`src/rtl/pid_profile_pkg.sv`:
```
// Shared types and constants for the PID profile loader (PID_PROFILE_READBACK_EN adds readback).
// Pure definitions: no latency, no flow control.
package pid_profile_pkg;

   typedef enum logic [2:0] {
      IDLE    = 3'd0,
      WR_REQ  = 3'd1,
      WR_RESP = 3'd2,
      RD_REQ  = 3'd3,
      RD_RESP = 3'd4,
      REPORT  = 3'd5
   } state_t;

   localparam int PID_N_REGS = 9;

   // Byte offsets of the nine PID registers, index 8 being the control register.
   localparam logic [PID_N_REGS-1:0][31:0] PID_REG_OFFSET = {
      32'h20, 32'h1C, 32'h18, 32'h14, 32'h10, 32'h0C, 32'h08, 32'h04, 32'h00
   };

   localparam int STATUS_IDX_LSB      = 0;
   localparam int STATUS_WR_ERR_LSB   = 8;
   localparam int STATUS_MISMATCH_LSB = 16;
   localparam int STATUS_REJECT_BIT   = 31;

   function automatic logic [7:0] sat_inc(input logic [7:0] v);
      return (v == 8'hFF) ? v : v + 8'd1;
   endfunction

   function automatic logic [31:0] pack_status(input logic reject, input logic [7:0] mismatch,
                                               input logic [7:0] wr_err, input logic [7:0] idx);
      logic [31:0] s;
      s = '0;
      s[STATUS_REJECT_BIT]                            = reject;
      s[STATUS_MISMATCH_LSB +: 8]                     = mismatch;
      s[STATUS_WR_ERR_LSB +: 8]                       = wr_err;
      s[STATUS_IDX_LSB +: 8]                          = idx;
      return s;
   endfunction

endpackage

```
`src/rtl/pid_profile_loader_axil_single_transfer.sv`:
```
// One AXI-lite write (independent AW/W completion, then B) or read (AR, then R); the caller's FSM
// sequences phases. Combinational handshakes, waits indefinitely on the slave. PID_PROFILE_READBACK_EN enables AR/R.
module axil_single_transfer (
   input  logic        clock,
   input  logic        reset,
   input  logic        wr_req,
   input  logic        wr_resp,
   input  logic        rd_req,
   input  logic        rd_resp,
   input  logic [31:0] addr,
   input  logic [31:0] wdata,
   output logic        req_done,
   output logic        resp_done,
   output logic [1:0]  resp,
   output logic [31:0] rdata,
   output logic [31:0] axil_awaddr,
   output logic        axil_awvalid,
   input  logic        axil_awready,
   output logic [31:0] axil_wdata,
   output logic [3:0]  axil_wstrb,
   output logic        axil_wvalid,
   input  logic        axil_wready,
   input  logic [1:0]  axil_bresp,
   input  logic        axil_bvalid,
   output logic        axil_bready,
   output logic [31:0] axil_araddr,
   output logic        axil_arvalid,
   input  logic        axil_arready,
   input  logic [31:0] axil_rdata,
   input  logic [1:0]  axil_rresp,
   input  logic        axil_rvalid,
   output logic        axil_rready
);

   logic aw_done, w_done;
   logic aw_ok, w_ok, wr_done;

   assign axil_awaddr  = addr;
   assign axil_wdata   = wdata;
   assign axil_wstrb   = 4'hF;
   assign axil_awvalid = wr_req & ~aw_done;
   assign axil_wvalid  = wr_req & ~w_done;
   assign axil_bready  = wr_resp;

   // AW and W may complete in either order or together; remember whichever finished first.
   assign aw_ok   = aw_done | (axil_awvalid & axil_awready);
   assign w_ok    = w_done  | (axil_wvalid  & axil_wready);
   assign wr_done = wr_req & aw_ok & w_ok;

   always_ff @(posedge clock) begin
      if (!reset) begin
         aw_done <= 1'b0;
         w_done  <= 1'b0;
      end else if (wr_done) begin
         aw_done <= 1'b0;
         w_done  <= 1'b0;
      end else if (wr_req) begin
         aw_done <= aw_ok;
         w_done  <= w_ok;
      end
   end

`ifdef PID_PROFILE_READBACK_EN
   assign axil_araddr  = addr;
   assign axil_arvalid = rd_req;
   assign axil_rready  = rd_resp;
   assign req_done     = wr_done | (rd_req & axil_arready);
   assign resp_done    = (wr_resp & axil_bvalid) | (rd_resp & axil_rvalid);
   assign resp         = rd_resp ? axil_rresp : axil_bresp;
   assign rdata        = axil_rdata;
`else
   logic unused_rd;
   assign unused_rd    = ^{rd_req, rd_resp, axil_arready, axil_rdata, axil_rresp, axil_rvalid};
   assign axil_araddr  = 32'h0;
   assign axil_arvalid = 1'b0;
   assign axil_rready  = 1'b0;
   assign req_done     = wr_done;
   assign resp_done    = wr_resp & axil_bvalid;
   assign resp         = axil_bresp;
   assign rdata        = 32'h0;
`endif

endmodule

```
`src/rtl/pid_profile_loader.sv`:
```
// Loads one of N_PROFILES nine-word gain sets into a PID over AXI-lite, reports on a status stream.
// Best case 18 cycles per load (36 with PID_PROFILE_READBACK_EN); index accepted only when idle.
module pid_profile_loader
   import pid_profile_pkg::*;
#(
   parameter logic [31:0] BASE_ADDRESS = 32'h0,
   parameter int          N_PROFILES   = 4,
   parameter logic [N_PROFILES-1:0][PID_N_REGS-1:0][31:0] PROFILES = '0
) (
   input  logic        clock,
   input  logic        reset,
   input  logic        profile_select_valid,
   output logic        profile_select_ready,
   input  logic [31:0] profile_select_data,
   output logic        status_valid,
   input  logic        status_ready,
   output logic [31:0] status_data,
   output logic [31:0] axil_awaddr,
   output logic        axil_awvalid,
   input  logic        axil_awready,
   output logic [31:0] axil_wdata,
   output logic [3:0]  axil_wstrb,
   output logic        axil_wvalid,
   input  logic        axil_wready,
   input  logic [1:0]  axil_bresp,
   input  logic        axil_bvalid,
   output logic        axil_bready,
   output logic [31:0] axil_araddr,
   output logic        axil_arvalid,
   input  logic        axil_arready,
   input  logic [31:0] axil_rdata,
   input  logic [1:0]  axil_rresp,
   input  logic        axil_rvalid,
   output logic        axil_rready,
   output logic        busy
);

   localparam int         IDX_W     = (N_PROFILES > 1) ? $clog2(N_PROFILES) : 1;
   localparam logic [8:0] N_PROF_U  = 9'(N_PROFILES);

   state_t      state, next_state;
   logic [7:0]  idx;
   logic [3:0]  cnt;
   logic        reject;
   logic [7:0]  wr_err;
   logic [7:0]  mismatch;

   logic        accept, in_range;
   logic        wr_req, wr_resp, rd_req, rd_resp;
   logic        req_done, resp_done;
   logic [1:0]  resp;
   logic [31:0] rdata;
   logic [31:0] addr, table_word;
   logic [IDX_W-1:0] idx_sel;

   assign accept     = profile_select_valid & profile_select_ready;
   assign in_range   = {1'b0, profile_select_data[7:0]} < N_PROF_U;
   assign idx_sel    = idx[IDX_W-1:0];
   assign table_word = PROFILES[idx_sel][cnt];
   assign addr       = BASE_ADDRESS + PID_REG_OFFSET[cnt];

   always_ff @(posedge clock) begin
      if (!reset) state <= IDLE;
      else        state <= next_state;
   end

   always_comb begin
      next_state = state;
      case (state)
         IDLE:    if (profile_select_valid) next_state = in_range ? WR_REQ : REPORT;
         WR_REQ:  if (req_done) next_state = WR_RESP;
         WR_RESP: if (resp_done) begin
`ifdef PID_PROFILE_READBACK_EN
            next_state = (cnt == 4'd0) ? RD_REQ : WR_REQ;
`else
            next_state = (cnt == 4'd0) ? REPORT : WR_REQ;
`endif
         end
`ifdef PID_PROFILE_READBACK_EN
         RD_REQ:  if (req_done) next_state = RD_RESP;
         RD_RESP: if (resp_done) next_state = (cnt == 4'd0) ? REPORT : RD_REQ;
`endif
         REPORT:  if (status_ready) next_state = IDLE;
         default: next_state = IDLE;
      endcase
   end

   always_comb begin
      profile_select_ready = (state == IDLE);
      busy                 = (state != IDLE);
      status_valid         = (state == REPORT);
      status_data          = 32'h0;
      if (state == REPORT) status_data = pack_status(reject, mismatch, wr_err, idx);
      wr_req  = (state == WR_REQ);
      wr_resp = (state == WR_RESP);
      rd_req  = (state == RD_REQ);
      rd_resp = (state == RD_RESP);
   end

   // Counter walks 8 down to 0 so the control register lands last; it reloads for the read pass.
   always_ff @(posedge clock) begin
      if (!reset) begin
         idx      <= 8'h0;
         cnt      <= 4'h0;
         reject   <= 1'b0;
         wr_err   <= 8'h0;
         mismatch <= 8'h0;
      end else begin
         if (state == IDLE && accept) begin
            idx      <= profile_select_data[7:0];
            cnt      <= 4'd8;
            reject   <= ~in_range;
            wr_err   <= 8'h0;
            mismatch <= 8'h0;
         end
         if (wr_resp && resp_done) begin
            if (resp != 2'b00) wr_err <= sat_inc(wr_err);
            cnt <= (cnt == 4'd0) ? 4'd8 : cnt - 4'd1;
         end
`ifdef PID_PROFILE_READBACK_EN
         if (rd_resp && resp_done) begin
            if (rdata != table_word || resp != 2'b00) mismatch <= sat_inc(mismatch);
            if (cnt != 4'd0) cnt <= cnt - 4'd1;
         end
`endif
      end
   end

`ifndef PID_PROFILE_READBACK_EN
   logic unused_rdata;
   assign unused_rdata = ^rdata;
`endif
   logic unused_sel;
   assign unused_sel = ^profile_select_data[31:8];

   axil_single_transfer u_xfer (
      .clock        (clock),
      .reset        (reset),
      .wr_req       (wr_req),
      .wr_resp      (wr_resp),
      .rd_req       (rd_req),
      .rd_resp      (rd_resp),
      .addr         (addr),
      .wdata        (table_word),
      .req_done     (req_done),
      .resp_done    (resp_done),
      .resp         (resp),
      .rdata        (rdata),
      .axil_awaddr  (axil_awaddr),
      .axil_awvalid (axil_awvalid),
      .axil_awready (axil_awready),
      .axil_wdata   (axil_wdata),
      .axil_wstrb   (axil_wstrb),
      .axil_wvalid  (axil_wvalid),
      .axil_wready  (axil_wready),
      .axil_bresp   (axil_bresp),
      .axil_bvalid  (axil_bvalid),
      .axil_bready  (axil_bready),
      .axil_araddr  (axil_araddr),
      .axil_arvalid (axil_arvalid),
      .axil_arready (axil_arready),
      .axil_rdata   (axil_rdata),
      .axil_rresp   (axil_rresp),
      .axil_rvalid  (axil_rvalid),
      .axil_rready  (axil_rready)
   );

endmodule

```
`config.mk`:
```
export PLATFORM = ihp-sg13g2
export DESIGN_NAME = pid_profile_loader
export DESIGN_NICKNAME = d
export VERILOG_FILES = /design/src/rtl/pid_profile_pkg.sv /design/src/rtl/pid_profile_loader_axil_single_transfer.sv /design/src/rtl/pid_profile_loader.sv
export SDC_FILE = /design/constraint.sdc
export NUM_CORES = 1
export LEC_CHECK = 0
export ABC_AREA = 1
export BUFFER_PORTS_ARGS = -buffer_cell sg13g2_buf_2
export CAP_MARGIN = 20
export CORE_ASPECT_RATIO = 1.75
export CORE_MARGIN = 17
export CORE_UTILIZATION = 43
export CTS_CLUSTER_SIZE = 6
export DETAILED_ROUTE_END_ITERATION = 7
export PLACE_DENSITY = 0.89
export SLEW_MARGIN = 10
export SYNTH_ARGS = -nofsm -noshare
export SYNTH_HDL_FRONTEND = slang
export SYNTH_SLANG_ARGS = --single-unit
```
`constraint.sdc`:
```
create_clock -name clock -period 2.8 [get_ports clock]
set_input_delay 0.28 -clock clock [delete_from_list [all_inputs] [get_ports clock]]
set_output_delay 0.28 -clock clock [all_outputs]
set_load 0.02 [all_outputs]
```
==> results of run 1 <==
per-layer routing:
metal	GRT usage	share of wire
Metal4	0	0.044
Metal5	0	0
Metal3	0.09530	0.40
Metal2	0.1917	0.55
per-stage QoR:
stage                     hold WS, ns    util  cell area [sq um]
final                          0.2734  0.5428               4427
after CTS                      0.2615  0.5428               4427
after global placement         0.2806  0.5255               4286
after global routing           0.2643  0.5428               4427
after detailed placement       0.2853  0.5255               4286
after floorplan                0.2681       -               4701
worst paths after layout:
kind,depth (start not counted),from,endpoint
setup reg to reg,8,state[0],wr_err[5]
hold / removal,3,profile_select_data[1],idx[1]
setup / recovery,8,state[0],wr_err[5]
hold reg to reg,2,reject,reject
power breakdown:
part	internal (mW)	switching (mW)
Combinational	0.0642	0.194
Clock	0.119	0.0995
Sequential	0.644	0.0121
cell type report:
class | count | area share
Clock buffer | 9 | 0.02951
Sequential cell | 30 | 0.3320
Multi-Input combinational cell | 133 | 0.2582
Timing Repair Buffer | 52 | 0.1029
Clock inverter | 2 | 0.002459
Tie cell | 143 | 0.2344
Inverter | 33 | 0.04057
state kept, by name, summed over array words and instances, names as in the netlist:
name,count
idx,8
wr_err,8
axil_awaddr,4
cnt,4
state,3
reject,1
u_xfer.aw_done,1
u_xfer.w_done,1
synth_stat cells (all sizes together):
cell type and instances:
o21ai 15, inv 33, or2 1, nor4 1, tiehi 1, nand4 1
nand2b 2, nor2 41, nor2b 7, tielo 1, nand3 10, a21oi 23
nor3 7, a22oi 3, nand3b 1, buf 119, dfrbpq 30, nand2 19
xnor2 2
kinds of logic (layout without fill, tap and decap cells):
group	Yosys count	count (layout)	synth area share
flip-flops	30	30	0.3996
XOR/XNOR	2	2	0.007894
buffers and inverters	152	96	0.2857
other	2	143	0.003947
AND/OR/NAND/NOR	90	90	0.2003
AO/OA/AOI/OAI	41	41	0.1026
worst register-to-register path, stage delays in order, from the launching register on:
cell and delay [ns]:
dfrbpq_1 0.20, nor2_2 0.10, nand3_1 0.23, nor3_2 0.23
nand3_1 0.20, nor2_2 0.11, nand3_1 0.28, nor2b_1 0.15
nor2b_2 0.04
==> summary.md, run 1 <==
| Metric | Value |
|---|---|
| Status | `finished clean` |
| Site Rows | `31` |
| Die height | `156.3 microns` |
| 1st-iter DRT viols | `92` |
| VDD IR max | `1.689 mV` |
| Leakage | `245.4 nW` |
| Period utilisation layout | `0.5888` |
| Ranking of synthesized cells by area | `dfrbpq_1 40%, buf_1 23%, nor2_1 7.7%` |
| Clock transition at path regs | `0.04 ns` |
| Register-to-register setup slack | `1.15 ns` |
| Avg Cell Area, Syn | `11.60 sq um` |
| IO Pins | `217` |
| Deepest clock path buffer count | `2` |
| Hold Path Class | `in -> reg` |
| Metal4 WL | `354 microns` |
| Area growth syn-to-layout | `20.38%` |
| RePlAce Congestion | `0.5682` |
| N_diodes | `0` |
| Root Buffer | `buf_4` |
| Setup Skew | `0.002450 ns` |
| Drt via density | `4.129` |
| Commonest non-fill, non-tap cell in the layout | `tielo` |
| Critical-path maximum fanout | `7` |
| Yosys reg bits | `30` |
| CTS Buf Count | `9` |
| Crit-path max cell delay | `0.28 ns` |
| RSZ-0062 raised after global routing | `no` |
| CP Cell Sequence | `nor2_2, nand3_1, nor3_2, nand3_1, nor2_2, nand3_1, nor2b_1, nor2b_2` |
| Multi-input logic area | `1143 sq um` |
| Residual DRC | `0` |
| Max H-tree Level | `3` |
| DP Wirelength | `7135 microns` |
| Top cell by count, worst path | `nand3_1` |
| Worst path arrival time | `1.75 ns` |
| Top delay family on crit path | `simple AND/OR/NAND/NOR gates` |
| Final Instance Count excl. Fillers | `402` |
| Post-layout nets | `479` |
| Tot Pwr | `1.134 mW` |
| Initial antenna violation count | `0` |
| Dpl cells | `391` |
| Seq. cell area | `1470 sq um` |
| CTS Hold Bufs | `0` |
| Max-fanout violation count | `0` |
| Layout cell share with drive strength beyond 1 | `0.1418` |
| Clk sinks | `30` |
| Drt first pass iters | `4` |
| Post-CTS resize count | `0` |
| Die area | `16250 sq um` |
| Initial core utilization | `0.4509` |
| Largest net degree at the start of global routing | `9` |
| Final Hold Viols | `0` |
| WL Metal3 | `3271 microns` |
| WP buf/inv | `0` |
| Sequential-to-total area share from yosys stat | `0.3996` |
| Synthesized area | `3678 sq um` |
| Skew-Pair Late Insertion Delay | `0.22 ns` |
| Die X | `103.9 microns` |
| Total Wirelength | `8094 microns` |
| Routed Antenna Nets | `0` |
| PortBufs | `43` |
| Cells after Synth | `317` |
| Pwr/cell area | `256.1 nW/um^2` |
| Synth area leader | `dfrbpq_1` |
| Slowest cell on the critical path | `nand3_1` |
| Req. time, crit path | `2.90 ns` |
| Routed Metal2 length | `4468 microns` |
| Share of the synthesized area in the top cell type | `0.3996` |
| Worst slew pin tran | `0.2918 ns` |
| Total negative slack | `0 ns` |
| Fin worst setup slack | `1.151 ns` |
| Max-cap viol count | `0` |
| Slew margin rel. | `0.8836` |
| First-pass GRT wire length | `11880 microns` |
| Max-slew violations | `0` |
| Kind of end point of the critical path | `flip-flop` |
| Final setup fails | `0` |
| Crit Path Category | `reg -> reg` |
| Most frequent cells in the layout | `109 x tielo, 43 x buf_2, 39 x nor2_1` |
| Fmax | `0.6066 GHz` |
| Total setup buffers inserted after CTS | `0` |
| Filler cells | `479` |
| TritonCTS clock tree | `built` |
| Core Region | `8156 sq um` |
| Ys Warns | `1` |
| Via count | `1660` |
| Crit path time final | `1.649 ns` |
| Setup WS pre-CTS | `1.121 ns` |
| Vias in the first global route | `1753` |
| CP Launch Type | `flip-flop` |
| Avg WL per Cell | `20.13 microns` |
| Congestion Overflow GR | `0` |
| Total track usage | `0.06861` |
| Tap cell count | `0` |
| Synth cell types | `23` |
No activity file was read; power rests on OpenSTA's default activity.
==> run 2: changes to the inputs <==
--- a/config.mk
+++ b/config.mk
@@ -5,15 +5,15 @@
 export SDC_FILE = /design/constraint.sdc
 export NUM_CORES = 1
 export LEC_CHECK = 0
-export ABC_AREA = 1
+export ABC_AREA = 0
 export BUFFER_PORTS_ARGS = -buffer_cell sg13g2_buf_2
 export CAP_MARGIN = 20
 export CORE_ASPECT_RATIO = 1.75
 export CORE_MARGIN = 17
-export CORE_UTILIZATION = 43
+export CORE_UTILIZATION = 36
 export CTS_CLUSTER_SIZE = 6
 export DETAILED_ROUTE_END_ITERATION = 7
-export PLACE_DENSITY = 0.89
+export PLACE_DENSITY = 0.78
 export SLEW_MARGIN = 10
 export SYNTH_ARGS = -nofsm -noshare
 export SYNTH_HDL_FRONTEND = slang
==> constraint.sdc (replaced) <==
create_clock -name clock -period 1.4 [get_ports clock]
set_input_delay 0.14 -clock clock [delete_from_list [all_inputs] [get_ports clock]]
set_output_delay 0.14 -clock clock [all_outputs]
set_load 0.02 [all_outputs]
==> summary.md, run 2 <==
| Metric | Value |
|---|---|
| Status | `finished clean` |
| WHS Path Cells | `3` |
| Critical-path maximum fanout | `7` |
| Comb power frac | `0.197` |
| Final Hold Viols | `0` |
| Slew margin rel. | `0.8682` |
| Slowest cell on the critical path | `dfrbpq_1` |
| Ranking of synthesized cells by area | `dfrbpq_1 38%, buf_1 23%, and2_1 5.0%` |
| Top Registers | `idx: 8 flops, wr_err: 8 flops` |
| NetSw | `0.5603 mW` |
| Clk sinks | `30` |
| Max-cap viol count | `0` |
| Worst flop-to-flop path startpoint | `state[2]` |
| CP Cell Sequence | `or2_1, buf_1, nor4_1, nand3b_1, a221oi_1` |
| VDD IR max | `3.508 mV` |
| Dpl cells | `385` |
| RePlAce Congestion | `0.6021` |
| Commonest cells in the netlist | `120 x buf_1, 30 x dfrbpq_1, 22 x nand2_1` |
| Crit path time final | `1.282 ns` |
| Pwr/cell area | `462.9 nW/um^2` |
| Root Buffer | `buf_4` |
| Die X | `111.9 microns` |
| Residual DRC | `0` |
| Kind of end point of the critical path | `flip-flop` |
| Avg WL per Cell | `22.24 microns` |
| First-pass GRT wire length | `12710 microns` |
| Final setup fails | `0` |
| Drt first pass iters | `5` |
| Commonest non-fill, non-tap cell in the layout | `tielo` |
| Largest net degree at the start of global routing | `9` |
| Total negative slack | `0 ns` |
| Setup Skew | `0.005712 ns` |
| Worst r2r path cells | `5` |
| Congestion Overflow GR | `0` |
| Flop pwr share | `0.590` |
| Fmax | `0.7802 GHz` |
| Design Area, Final | `4590 sq um` |
| Site Rows | `35` |
| Initial core utilization | `0.3739` |
| Vias in the first global route | `1793` |
| Clock share of power | `0.213` |
| 1st-iter DRT viols | `100` |
| Period utilisation layout | `0.9156` |
| Share of the synthesized area in the top cell type | `0.3844` |
| Hold Path Class | `in -> reg` |
| Die area | `19060 sq um` |
| Drt via density | `4.543` |
| Cells after Synth | `309` |
| Crit. Startpoint | `state[2]` |
| CP Launch Type | `flip-flop` |
| HP Start | `profile_select_data[0]` |
| RSZ-0062 raised after global routing | `no` |
| IO Pins | `217` |
| N_diodes | `0` |
| Routed Antenna Nets | `0` |
| Post-layout nets | `473` |
| Int Pwr | `1.564 mW` |
| Max H-tree Level | `3` |
| Sequential-to-total area share from yosys stat | `0.3844` |
| Via count | `1799` |
| TritonCTS clock tree | `built` |
| Deepest clock path buffer count | `2` |
| DP Wirelength | `7537 microns` |
| Sw Share | `0.2637` |
| Final hold slack | `0.09095 ns` |
| Synthesized area | `3823 sq um` |
| Area growth syn-to-layout | `20.08%` |
| Ys Warns | `1` |
| Most frequent cells in the layout | `109 x tielo, 43 x buf_2, 34 x tiehi` |
| Total Wirelength | `8807 microns` |
| Initial antenna violation count | `0` |
| Skew-Pair Late Insertion Delay | `0.22 ns` |
| PortBufs | `43` |
| Crit Path Category | `reg -> reg` |
| Worst path arrival time | `1.36 ns` |
| Most numerous cell in the Yosys netlist | `buf_1` |
| Tap cell count | `0` |
| Layout cell share with drive strength beyond 1 | `0.1414` |
| Register-to-register setup slack | `0.12 ns` |
| Core Region | `10220 sq um` |
| Die height | `170.3 microns` |
| Worst slew pin tran | `0.3306 ns` |
| Post-placement cell area | `4445 sq um` |
| Crit-path max cell delay | `0.24 ns` |
| Clock transition at path regs | `0.04 ns` |
| Max-slew violations | `0` |
| Total track usage | `0.06303` |
| Final Instance Count excl. Fillers | `396` |
| Req. time, crit path | `1.47 ns` |
| Most used DFF post-synth | `dfrbpq_1` |
| Yosys reg bits | `30` |
| Avg Cell Area, Syn | `12.37 sq um` |
| Synth area leader | `dfrbpq_1` |
| CTS Buf Count | `9` |
| Max-fanout violation count | `0` |
| Leakage | `361.1 nW` |
| Synth cell types | `28` |
run 2: cell count changes after synthesis, moves of 4 or more:
cell      delta
nand2b_1     +5
nor4_1       +5
a221oi_1     +4
and2_1      +21
a21oi_1      -6
nor2_1      -23
nor2b_1      -4
and3_1       +4
inv_1       -26
nand4_1      +5
run 2: per-stage QoR:
step,power [mW],utilization,setup WS [ns]
final,2.125,0.4490,0.1182
after global routing,2.219,0.4490,0.01537
after CTS,2.117,0.4486,0.05721
after detailed placement,1.663,0.4348,0.1557
after global placement,1.655,0.4348,0.1963
after floorplan,1.623,-,0.2961
run 2: cell families (layout without fill, tap and decap cells):
kind of cell | after synthesis | count (layout) | synth area share
and+or+nand+nor | 107 | 107 | 0.2558
xor gates and xnor gates | 2 | 2 | 0.007594
AOI/OAI and AO/OA | 38 | 38 | 0.09727
buffers and inverters | 128 | 74 | 0.2416
muxes | 2 | 2 | 0.009492
other | 2 | 143 | 0.003797
DFF | 30 | 30 | 0.3844
run 2: power groups by stage:
stage / clock (mW) / sequential [mW] / combinational (mW)
after detailed placement: 0 / 1.27 / 0.398
after CTS: 0.466 / 1.25 / 0.399
after global placement: 0 / 1.26 / 0.391
after floorplan: 0 / 1.26 / 0.361
final: 0.453 / 1.25 / 0.419
after global routing: 0.500 / 1.26 / 0.463
run 2: final timing paths:
| path | endpoint |
|---|---|
| max reg2reg | axil_awaddr[4] |
| min reg2reg | u_xfer.aw_done |
| min | idx[0] |
| max | axil_awaddr[4] |
run 2: repair_timing:
action,in CTS,in global routing
setup buffers,0,0
endpoints found under the setup margin,0,13
resized for setup,0,1
hold buffers,0,0
run 2: metal layers:
metal,vias to the layer above,track usage,routed length (microns)
Metal2,788,0.1661,4727
Metal5,-,0,6
Metal3,41,0.09405,3934
Metal4,4,0.0005004,137
Metal1,966,-,-
run 2: final cells by class:
type / count / area (sq um)
clock buffer: 9 / 130.6
clock inverter: 2 / 10.89
fill: 657 / 5634
inverter: 7 / 38.10
multi-input combinational: 149 / 1419
sequential: 30 / 1470
tie: 143 / 1038
timing repair buffer: 56 / 484.4
run 2: critical path, delay by kind of cell, from the launching register on:
family,cells,cell delay (ns)
flops,1,0.24
compound gates,1,0.16
buf+inv,1,0.14
simple gates,3,0.60
==> run 3: changes to the inputs <==
--- a/config.mk
+++ b/config.mk
@@ -10,10 +10,11 @@
 export CAP_MARGIN = 20
 export CORE_ASPECT_RATIO = 1.75
 export CORE_MARGIN = 17
-export CORE_UTILIZATION = 36
+export CORE_UTILIZATION = 30
 export CTS_CLUSTER_SIZE = 6
 export DETAILED_ROUTE_END_ITERATION = 7
-export PLACE_DENSITY = 0.78
+export PLACE_DENSITY = 0.67
+export SKIP_LAST_GASP = 1
 export SLEW_MARGIN = 10
 export SYNTH_ARGS = -nofsm -noshare
 export SYNTH_HDL_FRONTEND = slang
==> summary.md, run 3 (synthesis results as in run 2) <==
| Metric | Value |
|---|---|
| Status | `finished clean` |
| Flop pwr share | `0.523` |
| N_diodes | `0` |
| Crit-path max cell delay | `0.23 ns` |
| Total negative slack | `0 ns` |
| Largest net degree at the start of global routing | `9` |
| Via count | `1801` |
| Die height | `183.3 microns` |
| Die area | `21880 sq um` |
| Register-to-register setup slack | `0.15 ns` |
| Comb power frac | `0.174` |
| Req. time, crit path | `1.26 ns` |
| CTS Hold Bufs | `0` |
| Setup Skew | `0.002693 ns` |
| WHS Path Cells | `3` |
| Crit path time final | `1.258 ns` |
| Initial antenna violation count | `0` |
| Most frequent cells in the layout | `109 x tielo, 46 x buf_2, 34 x tiehi` |
| Max-fanout violation count | `0` |
| Final setup fails | `0` |
| 1st-iter DRT viols | `140` |
| Period utilisation layout | `0.8985` |
| Hold EP | `idx[0]` |
| Total track usage | `0.05694` |
| Worst path arrival time | `1.12 ns` |
| Worst r2r path cells | `5` |
| Die X | `119.3 microns` |
| Root Buffer | `buf_8` |
| Slew margin rel. | `0.8619` |
| Initial core utilization | `0.3052` |
| Vias in the first global route | `1845` |
| DP Wirelength | `7894 microns` |
| R2R Path End | `wr_err[1]` |
| Kind of end point of the critical path | `output pin` |
| Top cell by count, worst path | `buf_2` |
| CP Cell Sequence | `nand2b_2, nor2_1, buf_2, and2_1, buf_2` |
| Skew-Pair Late Insertion Delay | `0.17 ns` |
| Top Registers | `idx: 8 flops, wr_err: 8 flops` |
| Deepest clock path buffer count | `2` |
| Hold Path Class | `in -> reg` |
| Critical-path maximum fanout | `8` |
| IO Pins | `217` |
| Fmax | `0.7949 GHz` |
| Routed Antenna Nets | `0` |
| Pwr/cell area | `512.9 nW/um^2` |
| Clk sinks | `30` |
| Dpl cells | `386` |
| Area growth syn-to-layout | `22.59%` |
| Final Hold Viols | `0` |
| Layout cell share with drive strength beyond 1 | `0.1486` |
| Worst slew pin tran | `0.3464 ns` |
| Max-cap viol count | `0` |
| Residual DRC | `0` |
| HP Start | `profile_select_data[0]` |
| PortBufs | `43` |
| Clock transition at path regs | `0.03 ns` |
| Congestion Overflow GR | `0` |
| Max H-tree Level | `3` |
| Site Rows | `39` |
| Sw Share | `0.2499` |
| NetSw | `0.6008 mW` |
| Core Region | `12520 sq um` |
| Total Wirelength | `9142 microns` |
| Avg WL per Cell | `23.03 microns` |
| RePlAce Congestion | `0.5992` |
| Clock share of power | `0.303` |
| Int Pwr | `1.803 mW` |
| Drt via density | `4.537` |
| CP Launch Type | `flip-flop` |
| RSZ-0062 raised after global routing | `no` |
| Tap cell count | `0` |
| Worst flop-to-flop path startpoint | `state[2]` |
| Max-slew violations | `0` |
| Post-layout nets | `474` |
| Drt first pass iters | `4` |
| Leakage | `498.8 nW` |
| TritonCTS clock tree | `built` |
| CTS Buf Count | `9` |
| Slowest cell on the critical path | `dfrbpq_1` |
| Commonest non-fill, non-tap cell in the layout | `tielo` |
| Filler cells | `858` |
| Crit Path Category | `reg -> out` |
| VDD IR max | `4.970 mV` |
| Final Instance Count excl. Fillers | `397` |
| First-pass GRT wire length | `13160 microns` |
## run 3: cell count changes in the layout (fill, tap and decap cells not counted), moves of 2 or more
cell / previous run / this run
buf_2: 43 / 46
buf_8: 0 / 9
buf_1: 13 / 11
buf_4: 9 / 0
## run 3: layer usage
| metal | vias up | GRT usage | routed length [microns] |
|---|---|---|---|
| Metal4 | 0 | 0.001905 | 157 |
| Metal1 | 968 | - | - |
| Metal2 | 797 | 0.1435 | 4851 |
| Metal3 | 36 | 0.08829 | 4132 |
| Metal5 | - | 0 | 0 |
## run 3: what timing repair did
action,CTS,global route
resized for setup,0,3
endpoints found under the setup margin,0,14
setup buffers,0,0
endpoints found under the hold margin,0,0
## run 3: cell type report
type	instances	area [sq um]	share of cell area
Sequential cell	30	1470	0.3136
Multi-Input combinational cell	149	1421	0.3031
Tie cell	143	1038	0.2214
Timing Repair Buffer	57	497.1	0.1061
Clock buffer	9	212.3	0.04530
Inverter	7	38.10	0.008130
Clock inverter	2	10.89	0.002323
## run 3: worst max-delay path by stage
stage	from	end	slack (ns)	depth (start not counted)
after floorplan	state[1]	axil_awaddr[5]	0.30	4
after global placement	state[2]	wr_err[1]	0.20	5
after detailed placement	state[2]	wr_err[1]	0.16	5
after CTS	state[1]	status_data[1]	0.01	5
after global routing	state[1]	status_data[1]	0.04	5
final	state[1]	status_data[1]	0.14	5
## run 3: worst max-delay path: cells and delay by family (launching register included)
kind / cells / cell delay [ns]
and+or+nand+nor: 3 / 0.45
buffers and inverters: 2 / 0.27
DFF: 1 / 0.23
## run 3: power by group through the flow
stage          clock network, mW  logic [mW]  registers [mW]
6_report                   0.728       0.418            1.26
5_1_grt                    0.781       0.463            1.26
4_1_cts                    0.740       0.400            1.26
3_5_place_dp                   0       0.398            1.27
3_3_place_gp                   0       0.394            1.27
2_1_floorplan                  0       0.361            1.26
## run 3: stage by stage
step | cell area, sq um | util | power [mW] | hold WS, ns | worst slack (ns)
floorplan | 4846 | - | 1.623 | 0.2458 | 0.2961
global placement | 4454 | 0.3556 | 1.660 | 0.2837 | 0.1984
detailed placement | 4454 | 0.3556 | 1.665 | 0.2885 | 0.1586
CTS | 4678 | 0.3735 | 2.397 | 0.1338 | 0.01147
global route | 4687 | 0.3742 | 2.506 | 0.1356 | 0.03503
finish | 4687 | 0.3742 | 2.404 | 0.1415 | 0.1421
